This design was run with a modified .lib file in place of the original IHP SG13G2 PDK's. Gate delays, capacitances and power were changed (see the excerpt below), so these are not the results of the original IHP SG13G2. The PDK's .lef, .gds and wire RC files are unchanged.

==> src/rtl/bus_interface.sv <==
// bus_interface
// PE-side master port onto the shared CGRA bus. Captures one PE request
// (global memory read/write, local register write, local register read),
// requests the bus from the arbiter, drives the captured request while it owns
// the bus, and returns read data plus one-cycle completion strobes to the PE.
//
// Ports
//   clk, reset                      rising-edge clock, asynchronous active-low reset
//   *PE inputs                      request fields and request strobes from the PE
//   AmuxPE, BmuxPE                  returned operand / read data (held until next capture)
//   mem_ackPE, data_ReadyPE         one-cycle completion pulses to the PE
//   bus_request, grant              arbiter handshake
//   *Bus outputs                    request fields/strobes, zero unless transferring
//   AmuxBus, BmuxBus, memData       read data returned over the bus
//   mem_ackBus, data_ReadyBus       completion indications from the bus
//   execution_completeBus           registered copy of execution_completePE
module bus_interface #(
    parameter int DATA_W = 32,
    parameter int REG_W  = 5
) (
    input  logic              clk,
    input  logic              reset,
    input  logic [DATA_W-1:0] mem_addressPE,
    input  logic [DATA_W-1:0] result_inPE,
    input  logic [DATA_W-1:0] PCoutPE,
    input  logic [REG_W-1:0]  rs1OutPE,
    input  logic [REG_W-1:0]  rs2OutPE,
    input  logic [REG_W-1:0]  rdOutPE,
    input  logic              reg_selectPE,
    input  logic              mem_readPE,
    input  logic              mem_writePE,
    input  logic              rd_writePE,
    input  logic              read_enPE,
    input  logic              execution_completePE,
    output logic [DATA_W-1:0] AmuxPE,
    output logic [DATA_W-1:0] BmuxPE,
    output logic              mem_ackPE,
    output logic              data_ReadyPE,
    output logic              bus_request,
    input  logic              grant,
    output logic [DATA_W-1:0] mem_addressBus,
    output logic [DATA_W-1:0] result_outBus,
    output logic [DATA_W-1:0] PCoutBus,
    output logic [REG_W-1:0]  rs1OutBus,
    output logic [REG_W-1:0]  rs2OutBus,
    output logic [REG_W-1:0]  rdOutBus,
    output logic              reg_selectBus,
    output logic              mem_readBus,
    output logic              mem_writeBus,
    output logic              rd_writeBus,
    output logic              read_enBus,
    output logic              execution_completeBus,
    input  logic [DATA_W-1:0] AmuxBus,
    input  logic [DATA_W-1:0] BmuxBus,
    input  logic              mem_ackBus,
    input  logic              data_ReadyBus,
    input  logic [DATA_W-1:0] memData
);

    typedef enum logic [1:0] {IDLE = 2'd0, REQ = 2'd1, XFER = 2'd2} state_t;
    typedef enum logic [1:0] {OP_MEM_WR = 2'd0, OP_MEM_RD = 2'd1,
                              OP_REG_WR = 2'd2, OP_REG_RD = 2'd3} op_t;

    state_t            state_r;
    op_t               op_r;
    logic [DATA_W-1:0] addr_r;
    logic [DATA_W-1:0] data_r;
    logic [DATA_W-1:0] pc_r;
    logic [REG_W-1:0]  rs1_r;
    logic [REG_W-1:0]  rs2_r;
    logic [REG_W-1:0]  rd_r;
    logic              regSel_r;

    op_t  selOp_s;
    logic anyReq_s;
    logic goXfer_s;

    // Fixed-priority choice of which pending PE request gets latched.
    always_comb begin
        anyReq_s = mem_writePE | mem_readPE | rd_writePE | read_enPE;
        if (mem_writePE) begin
            selOp_s = OP_MEM_WR;
        end else if (mem_readPE) begin
            selOp_s = OP_MEM_RD;
        end else if (rd_writePE) begin
            selOp_s = OP_REG_WR;
        end else begin
            selOp_s = OP_REG_RD;
        end
    end

    // Whether the next cycle is a transfer cycle; the bus fields are registered,
    // so they are loaded on the edge that enters or stays in XFER.
    always_comb begin
        goXfer_s = 1'b0;
        case (state_r)
            REQ: goXfer_s = grant;
            XFER: begin
                case (op_r)
                    OP_MEM_RD: goXfer_s = grant & ~mem_ackBus;
                    OP_REG_RD: goXfer_s = grant & ~data_ReadyBus;
                    default:   goXfer_s = 1'b0;
                endcase
            end
            default: goXfer_s = 1'b0;
        endcase
    end

    // Request FSM with registered bus fields, completion pulses and return data.
    always_ff @(posedge clk or negedge reset) begin
        if (!reset) begin
            state_r               <= IDLE;
            op_r                  <= OP_MEM_WR;
            addr_r                <= {DATA_W{1'b0}};
            data_r                <= {DATA_W{1'b0}};
            pc_r                  <= {DATA_W{1'b0}};
            rs1_r                 <= {REG_W{1'b0}};
            rs2_r                 <= {REG_W{1'b0}};
            rd_r                  <= {REG_W{1'b0}};
            regSel_r              <= 1'b0;
            AmuxPE                <= {DATA_W{1'b0}};
            BmuxPE                <= {DATA_W{1'b0}};
            mem_ackPE             <= 1'b0;
            data_ReadyPE          <= 1'b0;
            bus_request           <= 1'b0;
            mem_addressBus        <= {DATA_W{1'b0}};
            result_outBus         <= {DATA_W{1'b0}};
            PCoutBus              <= {DATA_W{1'b0}};
            rs1OutBus             <= {REG_W{1'b0}};
            rs2OutBus             <= {REG_W{1'b0}};
            rdOutBus              <= {REG_W{1'b0}};
            reg_selectBus         <= 1'b0;
            mem_readBus           <= 1'b0;
            mem_writeBus          <= 1'b0;
            rd_writeBus           <= 1'b0;
            read_enBus            <= 1'b0;
            execution_completeBus <= 1'b0;
        end else begin
            execution_completeBus <= execution_completePE;
            mem_ackPE             <= 1'b0;
            data_ReadyPE          <= 1'b0;

            // Bus side stays all-zero outside XFER so several masters can be OR-ed.
            if (goXfer_s) begin
                mem_addressBus <= addr_r;
                result_outBus  <= data_r;
                PCoutBus       <= pc_r;
                rs1OutBus      <= rs1_r;
                rs2OutBus      <= rs2_r;
                rdOutBus       <= rd_r;
                reg_selectBus  <= regSel_r;
                mem_writeBus   <= (op_r == OP_MEM_WR);
                mem_readBus    <= (op_r == OP_MEM_RD);
                rd_writeBus    <= (op_r == OP_REG_WR);
                read_enBus     <= (op_r == OP_REG_RD);
            end else begin
                mem_addressBus <= {DATA_W{1'b0}};
                result_outBus  <= {DATA_W{1'b0}};
                PCoutBus       <= {DATA_W{1'b0}};
                rs1OutBus      <= {REG_W{1'b0}};
                rs2OutBus      <= {REG_W{1'b0}};
                rdOutBus       <= {REG_W{1'b0}};
                reg_selectBus  <= 1'b0;
                mem_writeBus   <= 1'b0;
                mem_readBus    <= 1'b0;
                rd_writeBus    <= 1'b0;
                read_enBus     <= 1'b0;
            end

            case (state_r)
                IDLE: begin
                    if (anyReq_s) begin
                        addr_r      <= mem_addressPE;
                        data_r      <= result_inPE;
                        pc_r        <= PCoutPE;
                        rs1_r       <= rs1OutPE;
                        rs2_r       <= rs2OutPE;
                        rd_r        <= rdOutPE;
                        regSel_r    <= reg_selectPE;
                        op_r        <= selOp_s;
                        state_r     <= REQ;
                        bus_request <= 1'b1;
                    end else begin
                        bus_request <= 1'b0;
                    end
                end
                REQ: begin
                    bus_request <= 1'b1;
                    if (grant) begin
                        state_r <= XFER;
                    end else begin
                        state_r <= REQ;
                    end
                end
                XFER: begin
                    case (op_r)
                        // Writes are accepted only if grant was still held during the cycle.
                        OP_MEM_WR, OP_REG_WR: begin
                            if (grant) begin
                                mem_ackPE   <= (op_r == OP_MEM_WR);
                                state_r     <= IDLE;
                                bus_request <= 1'b0;
                            end else begin
                                state_r     <= REQ;
                                bus_request <= 1'b1;
                            end
                        end
                        // A completion arriving together with a grant drop still counts.
                        OP_MEM_RD: begin
                            if (mem_ackBus) begin
                                AmuxPE      <= memData;
                                mem_ackPE   <= 1'b1;
                                state_r     <= IDLE;
                                bus_request <= 1'b0;
                            end else if (!grant) begin
                                state_r     <= REQ;
                                bus_request <= 1'b1;
                            end else begin
                                state_r     <= XFER;
                                bus_request <= 1'b1;
                            end
                        end
                        default: begin
                            if (data_ReadyBus) begin
                                AmuxPE       <= AmuxBus;
                                BmuxPE       <= BmuxBus;
                                data_ReadyPE <= 1'b1;
                                state_r      <= IDLE;
                                bus_request  <= 1'b0;
                            end else if (!grant) begin
                                state_r     <= REQ;
                                bus_request <= 1'b1;
                            end else begin
                                state_r     <= XFER;
                                bus_request <= 1'b1;
                            end
                        end
                    endcase
                end
                default: begin
                    state_r     <= IDLE;
                    bus_request <= 1'b0;
                end
            endcase
        end
    end

endmodule

==> config.mk <==
export PLATFORM = ihp-sg13g2
export DESIGN_NAME = bus_interface
export DESIGN_NICKNAME = d
export VERILOG_FILES = /design/src/rtl/bus_interface.sv
export SDC_FILE = /design/constraint.sdc
export NUM_CORES = 1
export LEC_CHECK = 0
export ABC_AREA = 1
export BUFFER_PORTS_ARGS = -buffer_cell sg13g2_buf_1
export CAP_MARGIN = 0
export CORE_ASPECT_RATIO = 2
export CORE_MARGIN = 18
export CORE_UTILIZATION = 43
export DETAILED_ROUTE_END_ITERATION = 8
export LIB_FILES = /design/modified/sg13g2_stdcell_typ_1p20V_25C.lib
export PLACE_DENSITY_LB_ADDON = 0.08
export SLEW_MARGIN = 0
export SYNTH_ARGS = -nofsm -noshare
export SYNTH_HDL_FRONTEND = slang
export SYNTH_SLANG_ARGS = --single-unit
==> constraint.sdc <==
create_clock -name clk -period 1 [get_ports clk]
set_input_delay 0.25 -clock clk [delete_from_list [all_inputs] [get_ports clk]]
set_output_delay 0.25 -clock clk [all_outputs]
set_load 0.1 [all_outputs]
==> ihp-sg13g2_excerpts/config.mk <==
# From ihp-sg13g2/config.mk (excerpt)
# A value set with ?= is a default, which the design's own settings replace.
export DONT_USE_CELLS += \
sg13g2_lgcp_1 \
sg13g2_sighold \
sg13g2_slgcp_1 \
sg13g2_dfrbp_2
export MIN_ROUTING_LAYER    ?= Metal2
export MAX_ROUTING_LAYER    ?= Metal5
==> ihp-sg13g2_excerpts/tech.lef <==
# From ihp-sg13g2/lef/sg13g2_tech.lef (excerpt)
LAYER Metal1
  TYPE ROUTING ;
  DIRECTION HORIZONTAL ;
  PITCH 0.42 ;
  WIDTH 0.16 ;
END Metal1
LAYER Metal2
  TYPE ROUTING ;
  DIRECTION VERTICAL ;
  PITCH 0.48 ;
  WIDTH 0.20 ;
END Metal2
LAYER Metal3
  TYPE ROUTING ;
  DIRECTION HORIZONTAL ;
  PITCH 0.42 ;
  WIDTH 0.20 ;
END Metal3
LAYER Metal4
  TYPE ROUTING ;
  DIRECTION VERTICAL ;
  PITCH 0.48 ;
  WIDTH 0.20 ;
END Metal4
LAYER Metal5
  TYPE ROUTING ;
  DIRECTION HORIZONTAL ;
  PITCH 0.42 ;
  WIDTH 0.20 ;
END Metal5
# From ihp-sg13g2/lef/sg13g2_stdcell.lef (excerpt)
SITE CoreSite
  CLASS CORE ;
  SIZE 0.48 BY 3.78 ;
END CoreSite
==> ihp-sg13g2_excerpts/setRC.tcl <==
# From ihp-sg13g2/setRC.tcl (excerpt)
# kohm/um and pF/um, for estimates until the routed wires are extracted.
set_layer_rc -layer Metal2 -resistance 2.53519E-03 -capacitance 1.69121E-04
set_layer_rc -layer Metal3 -resistance 1.54329E-03 -capacitance 1.82832E-04
set_layer_rc -layer Metal4 -resistance 6.31424E-04 -capacitance 1.66454E-04
set_layer_rc -layer Metal5 -resistance 6.84051E-04 -capacitance 8.57431E-05
set_wire_rc -signal -resistance 2.07259E-03 -capacitance 1.73072E-04
set_wire_rc -clock -resistance 2.48603E-03 -capacitance 1.44812E-04
==> ihp-sg13g2_excerpts/modified/cells.lib <==
/* modified .lib: these are not the original PDK's values */
/* Excerpt of the modified library that the flow read. Cells: for some kinds of gate, the type with
   the most instances after synthesis (run 1). Some cells of the worst setup path after layout (run
   1) are included. Some of that path's arcs have their delay table, with only the index points near
   the path's slews and loads. Further tables are examples, with their first few index points only.
   Everything else is left out. */
/* /design/modified/sg13g2_stdcell_typ_1p20V_25C.lib (modified) */
library (sg13g2_stdcell_typ_1p20V_25C) {
  delay_model : table_lookup;
  capacitive_load_unit (1,pf);
  leakage_power_unit : "1pW";
  time_unit : "1ns";
  voltage_unit : "1V";
  input_threshold_pct_fall : 50;
  input_threshold_pct_rise : 50;
  nom_voltage : 1.2;
  output_threshold_pct_fall : 50;
  output_threshold_pct_rise : 50;
  slew_lower_threshold_pct_fall : 20;
  slew_lower_threshold_pct_rise : 20;
  slew_upper_threshold_pct_fall : 80;
  slew_upper_threshold_pct_rise : 80;
  power_lut_template (POWER_7x7ds1) {
    variable_1 : input_transition_time;
    variable_2 : total_output_net_capacitance;
  }
  lu_table_template (TIMING_DELAY_7x7ds1) {
    variable_1 : input_net_transition;
    variable_2 : total_output_net_capacitance;
  }
  power_lut_template (passive_POWER_7x1ds1) {
    variable_1 : input_transition_time;
  }
  cell (sg13g2_a21oi_1) {
    area : 9.072;
    cell_leakage_power : 51.5147;
    pin (Y) {
      direction : "output";
      function : "!((A1*A2)+B1)";
      timing () {
        related_pin : "A1";
        timing_sense : negative_unate;
        timing_type : combinational;
        cell_rise (TIMING_DELAY_7x7ds1) {
          index_1 ("0.0186, 0.0966, 0.174");
          index_2 ("0.001, 0.0234, 0.039");
          values ( \
            "0.0422192, 0.160833, 0.241862", \
            "0.065383, 0.190046, 0.271457", \
            "0.0780629, 0.214607, 0.297054" \
          );
        }
      }
    }
    pin (A1) {
      direction : "input";
      capacitance : 0.00244128;
      rise_capacitance : 0.0024186;
      fall_capacitance : 0.00246396;
    }
    pin (A2) {
      direction : "input";
      capacitance : 0.00247009;
      rise_capacitance : 0.00250761;
      fall_capacitance : 0.00243256;
    }
    pin (B1) {
      direction : "input";
      capacitance : 0.00233141;
      rise_capacitance : 0.00238853;
      fall_capacitance : 0.00227431;
    }
  }
  cell (sg13g2_buf_1) {
    area : 7.2576;
    pin (X) {
      direction : "output";
      function : "A";
      timing () {
        related_pin : "A";
        timing_sense : positive_unate;
        timing_type : combinational;
        cell_rise (TIMING_DELAY_7x7ds1) {
          index_1 ("0.0186, 0.0966");
          index_2 ("0.001, 0.0234, 0.039");
          values ( \
            "0.0591441, 0.137225, 0.18908", \
            "0.0987394, 0.177581, 0.229521" \
          );
        }
        cell_fall (TIMING_DELAY_7x7ds1) {
          index_1 ("0.0186, 0.0966");
          index_2 ("0.001, 0.0234");
          values ( \
            "0.062711, 0.12839", \
            "0.101723, 0.169142" \
          );
        }
      }
    }
    pin (A) {
      direction : "input";
      capacitance : 0.00233129;
      rise_capacitance : 0.00236151;
      fall_capacitance : 0.00230107;
    }
  }
  cell (sg13g2_buf_8) {
    area : 23.5872;
    cell_leakage_power : 242.441;
    pin (X) {
      direction : "output";
      function : "A";
      timing () {
        related_pin : "A";
        timing_sense : positive_unate;
        timing_type : combinational;
        cell_fall (TIMING_DELAY_7x7ds1) {
          index_1 ("0.0186, 0.0966, 0.174");
          index_2 ("0.001, 0.1872, 0.312");
          values ( \
            "0.0750186, 0.153015, 0.195519", \
            "0.119236, 0.198672, 0.241248", \
            "0.148675, 0.230686, 0.27328" \
          );
        }
      }
    }
    pin (A) {
      direction : "input";
      capacitance : 0.00882275;
      rise_capacitance : 0.00897012;
      fall_capacitance : 0.0086754;
    }
  }
  cell (sg13g2_dfrbpq_1) {
    area : 48.9888;
    cell_leakage_power : 321.625;
    pin (Q) {
      direction : "output";
      function : "IQ";
    }
    pin (CLK) {
      direction : "input";
      capacitance : 0.00229883;
      rise_capacitance : 0.00246456;
      fall_capacitance : 0.00210549;
      internal_power () {
        rise_power (passive_POWER_7x1ds1) {
          index_1 ("0.0186, 0.0966");
          values ( \
            "0.00784323, 0.00756895" \
          );
        }
      }
    }
    pin (D) {
      direction : "input";
      capacitance : 0.00117828;
      rise_capacitance : 0.00116991;
      fall_capacitance : 0.00118667;
    }
    pin (RESET_B) {
      direction : "input";
      capacitance : 0.00422193;
      rise_capacitance : 0.00423017;
      fall_capacitance : 0.00421506;
    }
    ff (IQ,IQN) {
      clear : "RESET_B'";
      clocked_on : "CLK";
      next_state : "D";
    }
  }
  cell (sg13g2_dfrbpq_2) {
    area : 50.8032;
    pin (Q) {
      direction : "output";
      function : "IQ";
      timing () {
        related_pin : "CLK";
        timing_sense : non_unate;
        timing_type : rising_edge;
        cell_fall (TIMING_DELAY_7x7ds1) {
          index_1 ("0.0186, 0.0966");
          index_2 ("0.001, 0.0468");
          values ( \
            "0.141777, 0.194794", \
            "0.173717, 0.226673" \
          );
        }
      }
    }
    pin (CLK) {
      direction : "input";
      capacitance : 0.00230662;
      rise_capacitance : 0.00247263;
      fall_capacitance : 0.00211294;
    }
    pin (D) {
      direction : "input";
      capacitance : 0.00118132;
      rise_capacitance : 0.00117306;
      fall_capacitance : 0.00118959;
    }
    pin (RESET_B) {
      direction : "input";
      capacitance : 0.0042585;
      rise_capacitance : 0.0042671;
      fall_capacitance : 0.00425133;
    }
    ff (IQ,IQN) {
      clear : "RESET_B'";
      clocked_on : "CLK";
      next_state : "D";
    }
  }
  cell (sg13g2_inv_1) {
    area : 5.4432;
    cell_leakage_power : 31.5016;
    pin (Y) {
      direction : "output";
      function : "!(A)";
      timing () {
        related_pin : "A";
        timing_sense : negative_unate;
        timing_type : combinational;
        cell_rise (TIMING_DELAY_7x7ds1) {
          index_1 ("0.0186, 0.0966");
          index_2 ("0.001, 0.0234");
          values ( \
            "0.0252946, 0.104423", \
            "0.0489951, 0.156676" \
          );
        }
      }
      internal_power () {
        related_pin : "A";
        rise_power (POWER_7x7ds1) {
          index_1 ("0.0186, 0.0966");
          index_2 ("0.001, 0.0234, 0.039");
          values ( \
            "0.00129061, 0.00165965, 0.00165458", \
            "0.00129023, 0.00145422, 0.00151938" \
          );
        }
      }
    }
    pin (A) {
      direction : "input";
      capacitance : 0.00275275;
      rise_capacitance : 0.00280243;
      fall_capacitance : 0.00270308;
    }
  }
  cell (sg13g2_nand2_1) {
    area : 7.2576;
    cell_leakage_power : 34.1232;
    pin (Y) {
      direction : "output";
      function : "!(A*B)";
    }
    pin (A) {
      direction : "input";
      capacitance : 0.00265506;
      rise_capacitance : 0.00269343;
      fall_capacitance : 0.00261668;
    }
    pin (B) {
      direction : "input";
      capacitance : 0.00273987;
      rise_capacitance : 0.00284835;
      fall_capacitance : 0.00263138;
    }
  }
  cell (sg13g2_nand2b_1) {
    area : 9.072;
    pin (Y) {
      direction : "output";
      function : "!(!A_N*B)";
      timing () {
        related_pin : "B";
        timing_sense : negative_unate;
        timing_type : combinational;
        cell_rise (TIMING_DELAY_7x7ds1) {
          index_1 ("0.0186, 0.0966");
          index_2 ("0.001, 0.0234");
          values ( \
            "0.0219716, 0.0760092", \
            "0.0439649, 0.112416" \
          );
        }
      }
    }
    pin (A_N) {
      direction : "input";
      capacitance : 0.00206281;
      rise_capacitance : 0.00209033;
      fall_capacitance : 0.00203528;
    }
    pin (B) {
      direction : "input";
      capacitance : 0.00278334;
      rise_capacitance : 0.00289221;
      fall_capacitance : 0.00267448;
    }
  }
  cell (sg13g2_nor2_1) {
    area : 7.2576;
    cell_leakage_power : 40.6325;
    pin (Y) {
      direction : "output";
      function : "!(A+B)";
      timing () {
        related_pin : "B";
        timing_sense : negative_unate;
        timing_type : combinational;
        cell_fall (TIMING_DELAY_7x7ds1) {
          index_1 ("0.0186, 0.0966");
          index_2 ("0.001, 0.0234");
          values ( \
            "0.0157959, 0.0530932", \
            "0.0311015, 0.0862423" \
          );
        }
      }
    }
    pin (A) {
      direction : "input";
      capacitance : 0.00325353;
      rise_capacitance : 0.00322303;
      fall_capacitance : 0.00328402;
    }
    pin (B) {
      direction : "input";
      capacitance : 0.00312339;
      rise_capacitance : 0.00320226;
      fall_capacitance : 0.00304451;
    }
  }
  cell (sg13g2_nor2b_2) {
    area : 12.7008;
    pin (Y) {
      direction : "output";
      function : "!(A+!B_N)";
      timing () {
        related_pin : "B_N";
        timing_sense : positive_unate;
        timing_type : combinational;
        cell_rise (TIMING_DELAY_7x7ds1) {
          index_1 ("0.0186, 0.0966");
          index_2 ("0.0468, 0.078, 0.1296");
          values ( \
            "0.154067, 0.218722, 0.325652", \
            "0.181531, 0.246391, 0.353452" \
          );
        }
      }
    }
    pin (A) {
      direction : "input";
      capacitance : 0.00606867;
      rise_capacitance : 0.00623594;
      fall_capacitance : 0.0059014;
    }
    pin (B_N) {
      direction : "input";
      capacitance : 0.0028681;
      rise_capacitance : 0.00291577;
      fall_capacitance : 0.00282043;
    }
  }
  cell (sg13g2_o21ai_1) {
    area : 9.072;
    cell_leakage_power : 74.7176;
    pin (Y) {
      direction : "output";
      function : "!((A1+A2)*B1)";
      timing () {
        related_pin : "A1";
        timing_sense : negative_unate;
        timing_type : combinational;
        cell_rise (TIMING_DELAY_7x7ds1) {
          index_1 ("0.0186, 0.0966, 0.174");
          index_2 ("0.001, 0.0234");
          values ( \
            "0.0715204, 0.239281", \
            "0.102023, 0.273954", \
            "0.121856, 0.303629" \
          );
        }
      }
      internal_power () {
        related_pin : "B1";
        rise_power (POWER_7x7ds1) {
          index_1 ("0.0186, 0.0966");
          index_2 ("0.001, 0.0234");
          values ( \
            "0.00117378, 0.00152972", \
            "0.00106748, 0.00136613" \
          );
        }
      }
    }
    pin (A1) {
      direction : "input";
      capacitance : 0.00330412;
      rise_capacitance : 0.0033949;
      fall_capacitance : 0.00321334;
    }
    pin (A2) {
      direction : "input";
      capacitance : 0.00327379;
      rise_capacitance : 0.00345699;
      fall_capacitance : 0.00309059;
    }
    pin (B1) {
      direction : "input";
      capacitance : 0.00314544;
      rise_capacitance : 0.00323363;
      fall_capacitance : 0.00305725;
    }
  }
}
Results with the modified .lib:
# == Cells and area after synthesis (run 1), for the excerpt's cell types ==
# synth_cells_by_type
lib_cell,count,total_area_um2
dfrbpq_1,300,14696.6
inv_1,184,1001.5
nand2_1,119,863.7
o21ai_1,113,1025.1
nor2_1,112,812.9
a21oi_1,68,616.9
buf_8,30,707.6
buf_1,6,43.5
nand2b_1,2,18.1
nor2b_2,1,12.7
other types (12),227,2661.7
total,1162,22460.5

# == Worst setup path after layout (run 1), arc by arc ==
# With extracted wires. A load is pins plus wire; the timer also models wire resistance, so a delay can differ from the table's value at that load.
# layout_launch
path_kind,flip-flop to flip-flop
launch_clock_arrival_ns,0.3277
# layout_path_arcs
lib_cell,arc,edges,wire_delay_in_ns,input_transition_ns,load_pF,arc_delay_ns,t_out_ns
dfrbpq_2,CLK->Q,rise->fall,0.0000,0.0283,0.0220,0.1699,0.4976
buf_8,A->X,fall->fall,0.0001,0.0392,0.0263,0.0973,0.5950
buf_1,A->X,fall->fall,0.0002,0.0304,0.0056,0.0823,0.6775
nand2b_1,B->Y,fall->rise,0.0001,0.0324,0.0099,0.0483,0.7259
nor2b_2,B_N->Y,rise->rise,0.0001,0.0458,0.0562,0.1826,0.9085
buf_8,A->X,rise->rise,0.0009,0.1739,0.0930,0.1825,1.0919
buf_1,A->X,rise->rise,0.0032,0.0749,0.0122,0.1271,1.2222
nor2_1,B->Y,rise->fall,0.0001,0.0703,0.0033,0.0310,1.2533
# layout_path_end
arrival_time_ns,1.2533
t_required_ns,1.2284
setup_slack_ns,-0.0249

Results with the modified .lib:
==> results of run 1 <==
[registers in the layout (all words and copies together) (netlist names), 2 cells and up]
| register | count |
|---|---|
| rdOutBus | 5 |
| rs2_r | 5 |
| result_outBus | 32 |
| PCoutBus | 32 |
| mem_addressBus | 32 |
| rs1OutBus | 5 |
| state_r | 2 |
| data_r | 32 |
| rs1_r | 5 |
| BmuxPE | 32 |
| AmuxPE | 32 |
| rs2OutBus | 5 |
| op_r | 2 |
| rd_r | 5 |
| pc_r | 32 |
| addr_r | 32 |
[final timing paths]
kind,slack [ns],startpoint,endpoint,depth (start not counted)
hold reg to reg,0.24,AmuxPE[31]$_DFFE_PN0P_,AmuxPE[31]$_DFFE_PN0P_,2
min in group asynchronous,0.34,reset,result_outBus[8]$_DFF_PN0_,3
setup reg to reg,-0.02,state_r[0]$_DFFE_PN0P_,state_r[1]$_DFFE_PN0P_,7
hold / removal,0.08,result_inPE[22],data_r[22]$_DFFE_PN0P_,3
setup / recovery,-0.02,state_r[0]$_DFFE_PN0P_,state_r[1]$_DFFE_PN0P_,7
max in group asynchronous,0.24,reset,data_r[25]$_DFFE_PN0P_,5
[cells in the mapped netlist, types with 5 or more instances]
cell,n
sg13g2_nor3_2,33
sg13g2_nor2_2,62
sg13g2_buf_2,22
sg13g2_a21oi_1,68
sg13g2_buf_16,5
sg13g2_buf_8,30
sg13g2_buf_4,9
sg13g2_nor2_1,112
sg13g2_nor3_1,85
sg13g2_dfrbpq_1,300
sg13g2_nand2_1,119
sg13g2_inv_1,184
sg13g2_buf_1,6
sg13g2_o21ai_1,113
[kinds of logic (layout without fill, tap and decap cells)]
group | after synthesis | in the layout | share of synthesized area, %
buffers and inverters | 259 | 874 | 10.4
and+or+nand+nor | 421 | 421 | 16.8
AOI/OAI and AO/OA | 182 | 182 | 7.38
DFF | 300 | 300 | 65.4
[cell type report]
| class | instances | area [um2] | share of cell area, % |
|---|---|---|---|
| Clock buffer | 50 | 2250 | 6.58 |
| Inverter | 187 | 1050 | 3.07 |
| Multi-Input combinational cell | 603 | 6190 | 18.1 |
| Sequential cell | 300 | 14700 | 43.1 |
| Timing Repair Buffer | 637 | 9930 | 29.1 |
[cell usage in the layout (no fill, tap or decap), types with 2 or more instances in the layout]
cell,Yosys,routed
sg13g2_a21oi_1,68,67
sg13g2_a21oi_2,1,2
sg13g2_buf_1,6,294
sg13g2_buf_16,5,91
sg13g2_buf_2,22,29
sg13g2_buf_4,9,86
sg13g2_buf_8,30,186
sg13g2_dfrbpq_1,300,297
sg13g2_dfrbpq_2,0,3
sg13g2_inv_1,184,183
sg13g2_inv_4,3,3
sg13g2_nand2_1,119,64
sg13g2_nand2_2,1,56
sg13g2_nand2b_1,2,2
sg13g2_nand3_1,3,3
sg13g2_nand3b_1,2,2
sg13g2_nor2_1,112,87
sg13g2_nor2_2,62,87
sg13g2_nor3_1,85,20
sg13g2_nor3_2,33,98
sg13g2_o21ai_1,113,113
[worst max-delay path: cells and delay by family (launching register included)]
kind	cells	cell delay, ns
buf+inv	4	0.49
flops	1	0.17
simple gates	3	0.26
[routing by layer]
| metal | share of wire, % | global-route usage, % |
|---|---|---|
| Metal5 | 0 | 0 |
| Metal4 | 0.79 | 0 |
| Metal2 | 52 | 21.6 |
| Metal3 | 48 | 15.7 |
[per-stage QoR]
stage          area [um2]  util, %  TNS, ns
5_1_grt             34100     65.8   -12.71
3_5_place_dp        28700     55.3   -18.98
3_3_place_gp        28700     55.3   -12.64
6_report            34100     65.8   -0.603
4_1_cts             32100     62.0   -0.645
2_1_floorplan       22500        -        0
[where the power goes]
part           switching, mW  total, mW  internal (mW)
sequential              1.45       17.5           16.1
combinational           14.2       21.4           7.22
clock                   3.35       8.30           4.95
total                   19.0       47.2           28.2
[repair_timing]
item	4_1_cts	5_1_grt
setup endpoints to repair	201	351
resized for setup	120	246
hold buffers	1	0
setup buffers	12	6
pin swaps	2	12
hold endpoints to repair	1	0
==> flow_summary.toml, run 1 <==
[detailed_routing]
wl_metal2_um = 26000
first_iter_violations = 332
vias_per_cell = 5.25
wl_metal3_um = 24100
routed-wl-metal4_um = 398
detail_route.wl_per_cell_um = 28.4
drt_drc_violations_left = 0
routed_wl_um = 50500
dr.pass1.iters = 4
routed_via_count = 9333
route.antenna.remaining_nets = 0

[yosys]
syn-cell-area_mm2 = 0.0225
postSynthNetCount = 1380
yosys_warnings = 1
syn-mean-instance-area_um2 = 19.3
synthTopCellsByArea = "sg13g2_dfrbpq_1 (65%), sg13g2_o21ai_1 (4.6%), sg13g2_inv_1 (4.5%)"
synth.lib_cells_used.distinct = 22
synth_sequential_area_ratio_pct = 65.4
fraction_of_synthesized_cell_area_taken_by_the_top_area_cell_type_pct = 65.4
syn-instance-count = 1162
synth_largest_area_cell = "sg13g2_dfrbpq_1"
synth-seq-cells = 300
postSynth.topFlopCell = "sg13g2_dfrbpq_1"

[layout]
layoutNonFillerInstCount = 1777
nFillCells = 2381
final_layout_size_suffix_gt1_share_pct = 36.2
flow.area_growth_from_synthesis_pct = 51.9
antenna_cells_inserted = 0
num-nets-final = 1994

[sta]
timing_hold_violations_final = 0
drv_fanout = 0
max_fclk_mhz = 976
fin_ws_ns = -0.0249
max_slew.worst_pin.slew_ns = 0.251
grt_setup_unrepaired = "yes"
max_slew_margin_pct = 90.0
period_share_pct = 102
final-setup-viol-count = 53
skew_ns = 0.00515
finalWorstPathRequiredPeriod_ns = 1.02
finalMaxSlewViolations = 0
whs_ns = 0.0792

[clock_network]
cts_max_level = 3
clkTransAtPathRegs_ns = 0.03
cts_buffer_depth = 3
cts_tree = "built"
cts.sink_count = 300
insertion_delay_ns = 0.33
cts_made_buffers = 47
cts_root_buf = "sg13g2_buf_16"

[power]
worst_ir_drop_vdd_mv = 41.6
power-per-cell-area_mw_per_mm2 = 1380
power_leakage_nw = 871
design_power_total_mw = 47.2

[floorplanning]
die-area_mm2 = 0.0710
design.core.area_mm2 = 0.0518
num_rows = 85
boundaryPins = 402
tapcell.inserted = 0
fp.dieH_um = 359
initial_core_util_pct = 43.3
die_width_um = 198

[placement]
post-place-cells = 1709
place.detailed.hpwl_um = 39400
detailedPlace.worstSlack_ns = -0.209
io_buffer_count = 401
globalplace.congestion = 0.542

[job]
max_cap_viols = 0

[global_route]
grtUsageTotal_pct = 9.18
first_global_vias = 10200
grt_first_pass_wirelength_um = 73900
antenna_found_initial = 0
pin_count_of_the_biggest_net_entering_global_routing = 9
grt_overflow = 0

[setup_path]
worst-endpoint-required_ns = 1.23
criticalPathCategory = "reg2reg"
crit_slowest_cell = "sg13g2_nor2b_2"
worstPathMaxFanout = 8
critical_path.endpoint_type = "flip-flop"
endpoint_arrival_time_on_the_critical_path_ns = 1.25
cpPeakStageDelay_ns = 0.18
setup.worst_path.start_class = "flip-flop"
cp_cell_sequence = "buf_8 > buf_1 > nand2b_1 > nor2b_2 > buf_8 > buf_1 > nor2_1"

[min_path]
min-delay-path-class = "in2reg"

[status]
status = "finished with violations"
violated_checks = "negative setup slack"
No activity file was read; power rests on OpenSTA's default activity.
==> run 2: changes to the inputs <==
--- a/config.mk
+++ b/config.mk
@@ -5,7 +5,6 @@
 export SDC_FILE = /design/constraint.sdc
 export NUM_CORES = 1
 export LEC_CHECK = 0
-export ABC_AREA = 1
 export BUFFER_PORTS_ARGS = -buffer_cell sg13g2_buf_1
 export CAP_MARGIN = 0
 export CORE_ASPECT_RATIO = 2
Results with the modified .lib:
==> run 2 against run 1 <==
Register-to-register slack worse by 0.05 ns. The run still ends with negative setup slack unresolved. Clock skew is 0.0010 ns higher. Critical endpoint is now mem_readBus$_DFF_PN0_. Flip-flop and latch count unchanged. Clock-buffer cell count is the same. Global-route usage down 0.33 points. Combinational power fell by 14%. Synthesized cell count fell by 39%. Cell count down 28%. Largest power group unchanged.
==> flow_summary.toml, run 2 <==
[sta]
max_slew.worst_pin.slew_ns = 0.241
period_share_pct = 108
max_slew_margin_pct = 90.4
final-setup-viol-count = 126
finalWorstPathRequiredPeriod_ns = 1.08
drv_fanout = 0
skew_ns = 0.00617
timing.setup.tns_ns = -5.14
whs_ns = 0.0955
fin_ws_ns = -0.0775
grt_setup_unrepaired = "yes"
timing_hold_violations_final = 0
finalMaxSlewViolations = 0
max_fclk_mhz = 928

[placement]
globalplace.congestion = 0.579
io_buffer_count = 401
place.detailed.hpwl_um = 36600
post-place-cells = 1223
detailedPlace.worstSlack_ns = -0.574
placement_stage_cell_area_mm2 = 0.0268

[yosys]
synth-seq-cells = 300
netlist_top_cells_count = "sg13g2_dfrbpq_1 (300), sg13g2_mux2_1 (210), sg13g2_and3_1 (112)"
synth.lib_cells_used.distinct = 26
synth_largest_area_cell = "sg13g2_dfrbpq_1"
synthTopCellsByArea = "sg13g2_dfrbpq_1 (70%), sg13g2_mux2_1 (18%), sg13g2_and3_1 (6.8%)"
synthMostInstantiatedCell = "sg13g2_dfrbpq_1"
yosys_warnings = 1
postSynthNetCount = 924
syn-instance-count = 706
postSynth.topFlopCell = "sg13g2_dfrbpq_1"
fraction_of_synthesized_cell_area_taken_by_the_top_area_cell_type_pct = 70.4
synth_sequential_area_ratio_pct = 70.4
syn-mean-instance-area_um2 = 29.6
syn-cell-area_mm2 = 0.0209

[setup_path]
worstPathMaxFanout = 7
criticalPathCategory = "reg2reg"
critical_path.endpoint_type = "flip-flop"
setup.worst_path.start_class = "flip-flop"
endpoint_arrival_time_on_the_critical_path_ns = 1.30
worst-endpoint-required_ns = 1.23

[layout]
layoutNonFillerInstCount = 1285
postLayoutCellArea_mm2 = 0.0305
final_layout_size_suffix_gt1_share_pct = 28.2
commonest_non_fill_non_tap_cells_in_the_layout = "sg13g2_dfrbpq_1 (297), sg13g2_buf_1 (275), sg13g2_mux2_1 (210)"
layout.core_utilization_pct = 63.4
antenna_cells_inserted = 0
flow.area_growth_from_synthesis_pct = 46.3
nFillCells = 2190
num-nets-final = 1502
layout.cells.most_common = "sg13g2_dfrbpq_1"

[power]
power-per-cell-area_mw_per_mm2 = 1460
worst_ir_drop_vdd_mv = 26.1
design_power_total_mw = 44.4
power_leakage_nw = 858

[floorplanning]
boundaryPins = 402
num_rows = 82
fp.dieH_um = 348
tapcell.inserted = 0
die_width_um = 192
die-area_mm2 = 0.0667
initial_core_util_pct = 43.3
design.core.area_mm2 = 0.0482

[clock_network]
cts_root_buf = "sg13g2_buf_16"
clkTransAtPathRegs_ns = 0.03
cts_buffer_depth = 3
cts.sink_count = 300
cts_max_level = 3
cts_tree = "built"
insertion_delay_ns = 0.33
cts_made_buffers = 47

[detailed_routing]
wl_metal2_um = 23500
routed_via_count = 7239
wl_metal3_um = 21300
dr.pass1.iters = 5
drt_drc_violations_left = 0
first_iter_violations = 267
vias_per_cell = 5.63
route.antenna.remaining_nets = 0
detail_route.wl_per_cell_um = 35.4
routed_wl_um = 45500
routed-wl-metal4_um = 728

[global_route]
grtUsageTotal_pct = 8.85
first_global_vias = 8077
antenna_found_initial = 0
pin_count_of_the_biggest_net_entering_global_routing = 9
grt_first_pass_wirelength_um = 65300
grt_overflow = 0

[status]
status = "finished with violations"
violated_checks = "negative setup slack"

[job]
max_cap_viols = 0

[min_path]
min-delay-path-class = "in2reg"
-- run 2: cell types whose count changed in the layout (fill, tap and decap cells not counted), moves of 63 or more --
cell | before | now
sg13g2_a21oi_1 | 67 | 1
sg13g2_and3_1 | 0 | 112
sg13g2_buf_8 | 186 | 120
sg13g2_inv_1 | 183 | 3
sg13g2_mux2_1 | 0 | 210
sg13g2_nand2_1 | 64 | 1
sg13g2_nor2_1 | 87 | 0
sg13g2_nor2_2 | 87 | 1
sg13g2_nor3_2 | 98 | 1
sg13g2_o21ai_1 | 113 | 1
-- run 2: metal layers --
| metal | share of wire [%] | global-route usage, % | vias to the layer above |
|---|---|---|---|
| Metal1 | - | - | 3915 |
| Metal2 | 52 | 21.5 | 3279 |
| Metal3 | 47 | 14.5 | 45 |
| Metal4 | 1.6 | 0 | 0 |
| Metal5 | 0 | 0 | - |
-- run 2: repair_timing --
| item | CTS | global route |
|---|---|---|
| hold buffers | 1 | 0 |
| gates cloned | 0 | 0 |
| endpoints found under the hold margin | 1 | 0 |
| setup buffers | 2 | 9 |
| gates resized for setup | 37 | 100 |
| pin swaps | 30 | 30 |
| endpoints found under the setup margin | 244 | 297 |
-- run 2: logic make-up after synthesis --
kind of cell / synth area share [%]
mux: 18.3
simple gates: 7.98
flops: 70.4
buf+inv: 3.11
compound gates: 0.252
-- run 2: path summary, 6_finish.rpt --
| kind | startpoint | endpoint | slack, ns | depth (start not counted) |
|---|---|---|---|---|
| worst max-delay path | op_r[1]$_DFFE_PN0P_ | mem_readBus$_DFF_PN0_ | -0.08 | 6 |
| worst min-delay path | result_inPE[18] | data_r[18]$_DFFE_PN0P_ | 0.1 | 2 |
| worst max register to register | op_r[1]$_DFFE_PN0P_ | mem_readBus$_DFF_PN0_ | -0.08 | 6 |
| worst min register to register | data_r[17]$_DFFE_PN0P_ | result_outBus[17]$_DFF_PN0_ | 0.22 | 1 |
| max in group asynchronous | reset | BmuxPE[19]$_DFFE_PN0P_ | 0.05 | 6 |
| min in group asynchronous | reset | rd_r[4]$_DFFE_PN0P_ | 0.36 | 2 |
-- run 2: critical path, cell delays in order (launching register included) --
cell	delay, ns
sg13g2_dfrbpq_2	0.16
sg13g2_mux2_1	0.14
sg13g2_o21ai_1	0.17
sg13g2_buf_2	0.18
sg13g2_buf_16	0.12
sg13g2_buf_8	0.09
sg13g2_and4_1	0.11
-- run 2: final cells by class --
type                       instances  area [um2]  share of cell area [%]
timing repair buffer             581        8030                    26.3
sequential                       300       14700                    48.1
multi-input combinational        351        5540                    18.2
clock buffer                      50        2250                    7.36
inverter                           3        16.3                  0.0535
-- run 2: power breakdown --
part	switching [mW]	internal [mW]	total (mW)
combinational	11.8	6.70	18.5
clock	3.26	4.95	8.21
sequential	1.51	16.2	17.7
total	16.6	27.9	44.4
==> run 3: changes to the inputs <==
--- a/config.mk
+++ b/config.mk
@@ -5,6 +5,7 @@
 export SDC_FILE = /design/constraint.sdc
 export NUM_CORES = 1
 export LEC_CHECK = 0
+export ABC_AREA = 1
 export BUFFER_PORTS_ARGS = -buffer_cell sg13g2_buf_1
 export CAP_MARGIN = 0
 export CORE_ASPECT_RATIO = 2
@@ -12,6 +13,7 @@
 export CORE_UTILIZATION = 43
 export DETAILED_ROUTE_END_ITERATION = 8
 export LIB_FILES = /design/modified/sg13g2_stdcell_typ_1p20V_25C.lib
+export MAX_ROUTING_LAYER = Metal4
 export PLACE_DENSITY_LB_ADDON = 0.08
 export SLEW_MARGIN = 0
 export SYNTH_ARGS = -nofsm -noshare
Results with the modified .lib:
==> run 3 against run 2 <==
The flow still finishes with violations (negative setup slack). Setup slack improved by 0.041 ns. Fmax rose by 3.9%. Register-to-register slack better by 0.04 ns. Die area rose by 6.5%. Cell count increased by 38%. Non-clock buffer count increased by 56. Via count is 29% higher. Core utilization up 2.7 points. Sequential share of layout area decreased by 5.2 points. Final area rose by 12%. Global-route usage increased by 3.9 points. Critical endpoint is now state_r[1]$_DFFE_PN0P_. Largest cell class unchanged. Largest power group unchanged. Highest routed layer unchanged.
==> flow_summary.toml, run 3 (synthesis results as in run 1) <==
[status]
status = "finished with violations"
violated_checks = "negative setup slack"

[floorplanning]
initial_core_util_pct = 43.3
num_rows = 85
design.core.area_mm2 = 0.0518
die_width_um = 198
die-area_mm2 = 0.0710
fp.dieH_um = 359
boundaryPins = 402
tapcell.inserted = 0

[layout]
nFillCells = 2376
num-nets-final = 1994
commonest_non_fill_non_tap_cells_in_the_layout = "sg13g2_dfrbpq_1 (297), sg13g2_buf_1 (297), sg13g2_buf_8 (184)"
flow.area_growth_from_synthesis_pct = 52.5
final_layout_size_suffix_gt1_share_pct = 36.3
antenna_cells_inserted = 0

[clock_network]
cts_made_buffers = 47
cts_max_level = 3
clkTransAtPathRegs_ns = 0.03
cts_tree = "built"
cts_buffer_depth = 3
cts_root_buf = "sg13g2_buf_16"
cts.sink_count = 300
insertion_delay_ns = 0.33

[sta]
final-setup-viol-count = 71
timing.setup.tns_ns = -1.12
drv_fanout = 0
finalWorstPathRequiredPeriod_ns = 1.04
max_slew.worst_pin.slew_ns = 0.251
timing_hold_violations_final = 0
fin_ws_ns = -0.0368
max_fclk_mhz = 965
skew_ns = 0.00480
max_slew_margin_pct = 90.0
grt_setup_unrepaired = "yes"
period_share_pct = 104
whs_ns = 0.0787
finalMaxSlewViolations = 0

[detailed_routing]
dr.pass1.iters = 4
routed-wl-metal4_um = 269
first_iter_violations = 306
wl_metal2_um = 26300
routed_via_count = 9328
wl_metal3_um = 24100
vias_per_cell = 5.25
routed_wl_um = 50600
drt_drc_violations_left = 0
route.antenna.remaining_nets = 0
detail_route.wl_per_cell_um = 28.5

[setup_path]
setup.worst_path.start_class = "flip-flop"
endpoint_arrival_time_on_the_critical_path_ns = 1.27
worst-endpoint-required_ns = 1.23
worstPathMaxFanout = 8
crit_slowest_cell = "sg13g2_nor2b_2"
criticalPathCategory = "reg2reg"
cpPeakStageDelay_ns = 0.19
cp.buffers_inverters = 4
critPathTopFamily = "buffers and inverters"
critical_path.endpoint_type = "flip-flop"
cp_cell_sequence = "buf_8 > buf_1 > nand2b_1 > nor2b_2 > buf_8 > buf_1 > nor2_1"

[power]
power-per-cell-area_mw_per_mm2 = 1390
worst_ir_drop_vdd_mv = 43.8
power_leakage_nw = 866

[job]
max_cap_viols = 0

[global_route]
pin_count_of_the_biggest_net_entering_global_routing = 9
grt_overflow = 0
grt_first_pass_wirelength_um = 74000
antenna_found_initial = 0
first_global_vias = 10300
grtUsageTotal_pct = 12.7

[placement]
io_buffer_count = 401
globalplace.congestion = 0.677
place.detailed.hpwl_um = 39400

[min_path]
min-delay-path-class = "in2reg"
[run 3: changes by cell type in the layout (fill, tap and decap cells not counted), sizes merged, moves of 56 or more]
cell	before	now
a21oi	1	69
nor2	1	174
buf	630	686
inv	3	187
and3	112	0
nand2	1	120
mux2	210	0
o21ai	1	113
nor3	4	118
[run 3: power breakdown]
group / total [mW] / switching [mW] / internal [mW]
Combinational: 21.6 / 14.3 / 7.36
Clock: 8.32 / 3.37 / 4.95
Sequential: 17.5 / 1.45 / 16.1
Total: 47.5 / 19.1 / 28.4
[run 3: worst reg2reg max path, delay by kind of cell (launching register included)]
family / cells / stage delay (ns)
flops: 1 / 0.17
buf+inv: 4 / 0.50
simple gates: 3 / 0.27
[run 3: layout make-up]
cell class | count | area [um2] | area share [%]
clock buffers | 50 | 2250 | 6.56
inverters | 187 | 1050 | 3.06
multi-input cells | 603 | 6210 | 18.1
flip-flops and latches | 300 | 14700 | 42.9
repair buffers | 637 | 10000 | 29.3
[run 3: worst paths after layout]
check	start	to	slack, ns	depth (start not counted)
max in group asynchronous	reset	data_r[25]$_DFFE_PN0P_	0.23	5
worst max-delay path	state_r[0]$_DFFE_PN0P_	state_r[1]$_DFFE_PN0P_	-0.04	7
min in group asynchronous	reset	result_outBus[8]$_DFF_PN0_	0.34	3
worst min-delay path	PCoutPE[27]	pc_r[27]$_DFFE_PN0P_	0.08	3
worst max register to register	state_r[0]$_DFFE_PN0P_	state_r[1]$_DFFE_PN0P_	-0.04	7
worst min register to register	AmuxPE[31]$_DFFE_PN0P_	AmuxPE[31]$_DFFE_PN0P_	0.24	2
[run 3: what timing repair did]
| item | in CTS | in global routing |
|---|---|---|
| endpoints found under the setup margin | 201 | 352 |
| setup buffers | 12 | 6 |
| endpoints found under the hold margin | 1 | 0 |
| pin swaps | 2 | 10 |
| resized for setup | 120 | 256 |
| hold buffers | 1 | 0 |
[run 3: per-layer routing]
layer   GRT usage (%)  up-vias  part of all wire, %
Metal2           21.7     4139                   52
Metal5              -        -                    0
Metal1              -     5124                    -
Metal3           15.7       65                   48
Metal4              0        0                 0.53
[run 3: metrics by stage]
step	instances	total power, mW	setup slack [ns]	area (um2)	utilization (%)
2_1_floorplan	1162	30.1	0.117	22500	-
3_3_place_gp	1706	34.8	-0.158	28700	55.3
3_5_place_dp	1709	35.0	-0.209	28700	55.3
4_1_cts	1772	45.0	-0.0348	32100	62.0
5_1_grt	1777	49.5	-0.120	34200	66.1
6_report	1777	47.5	-0.0368	34200	66.1
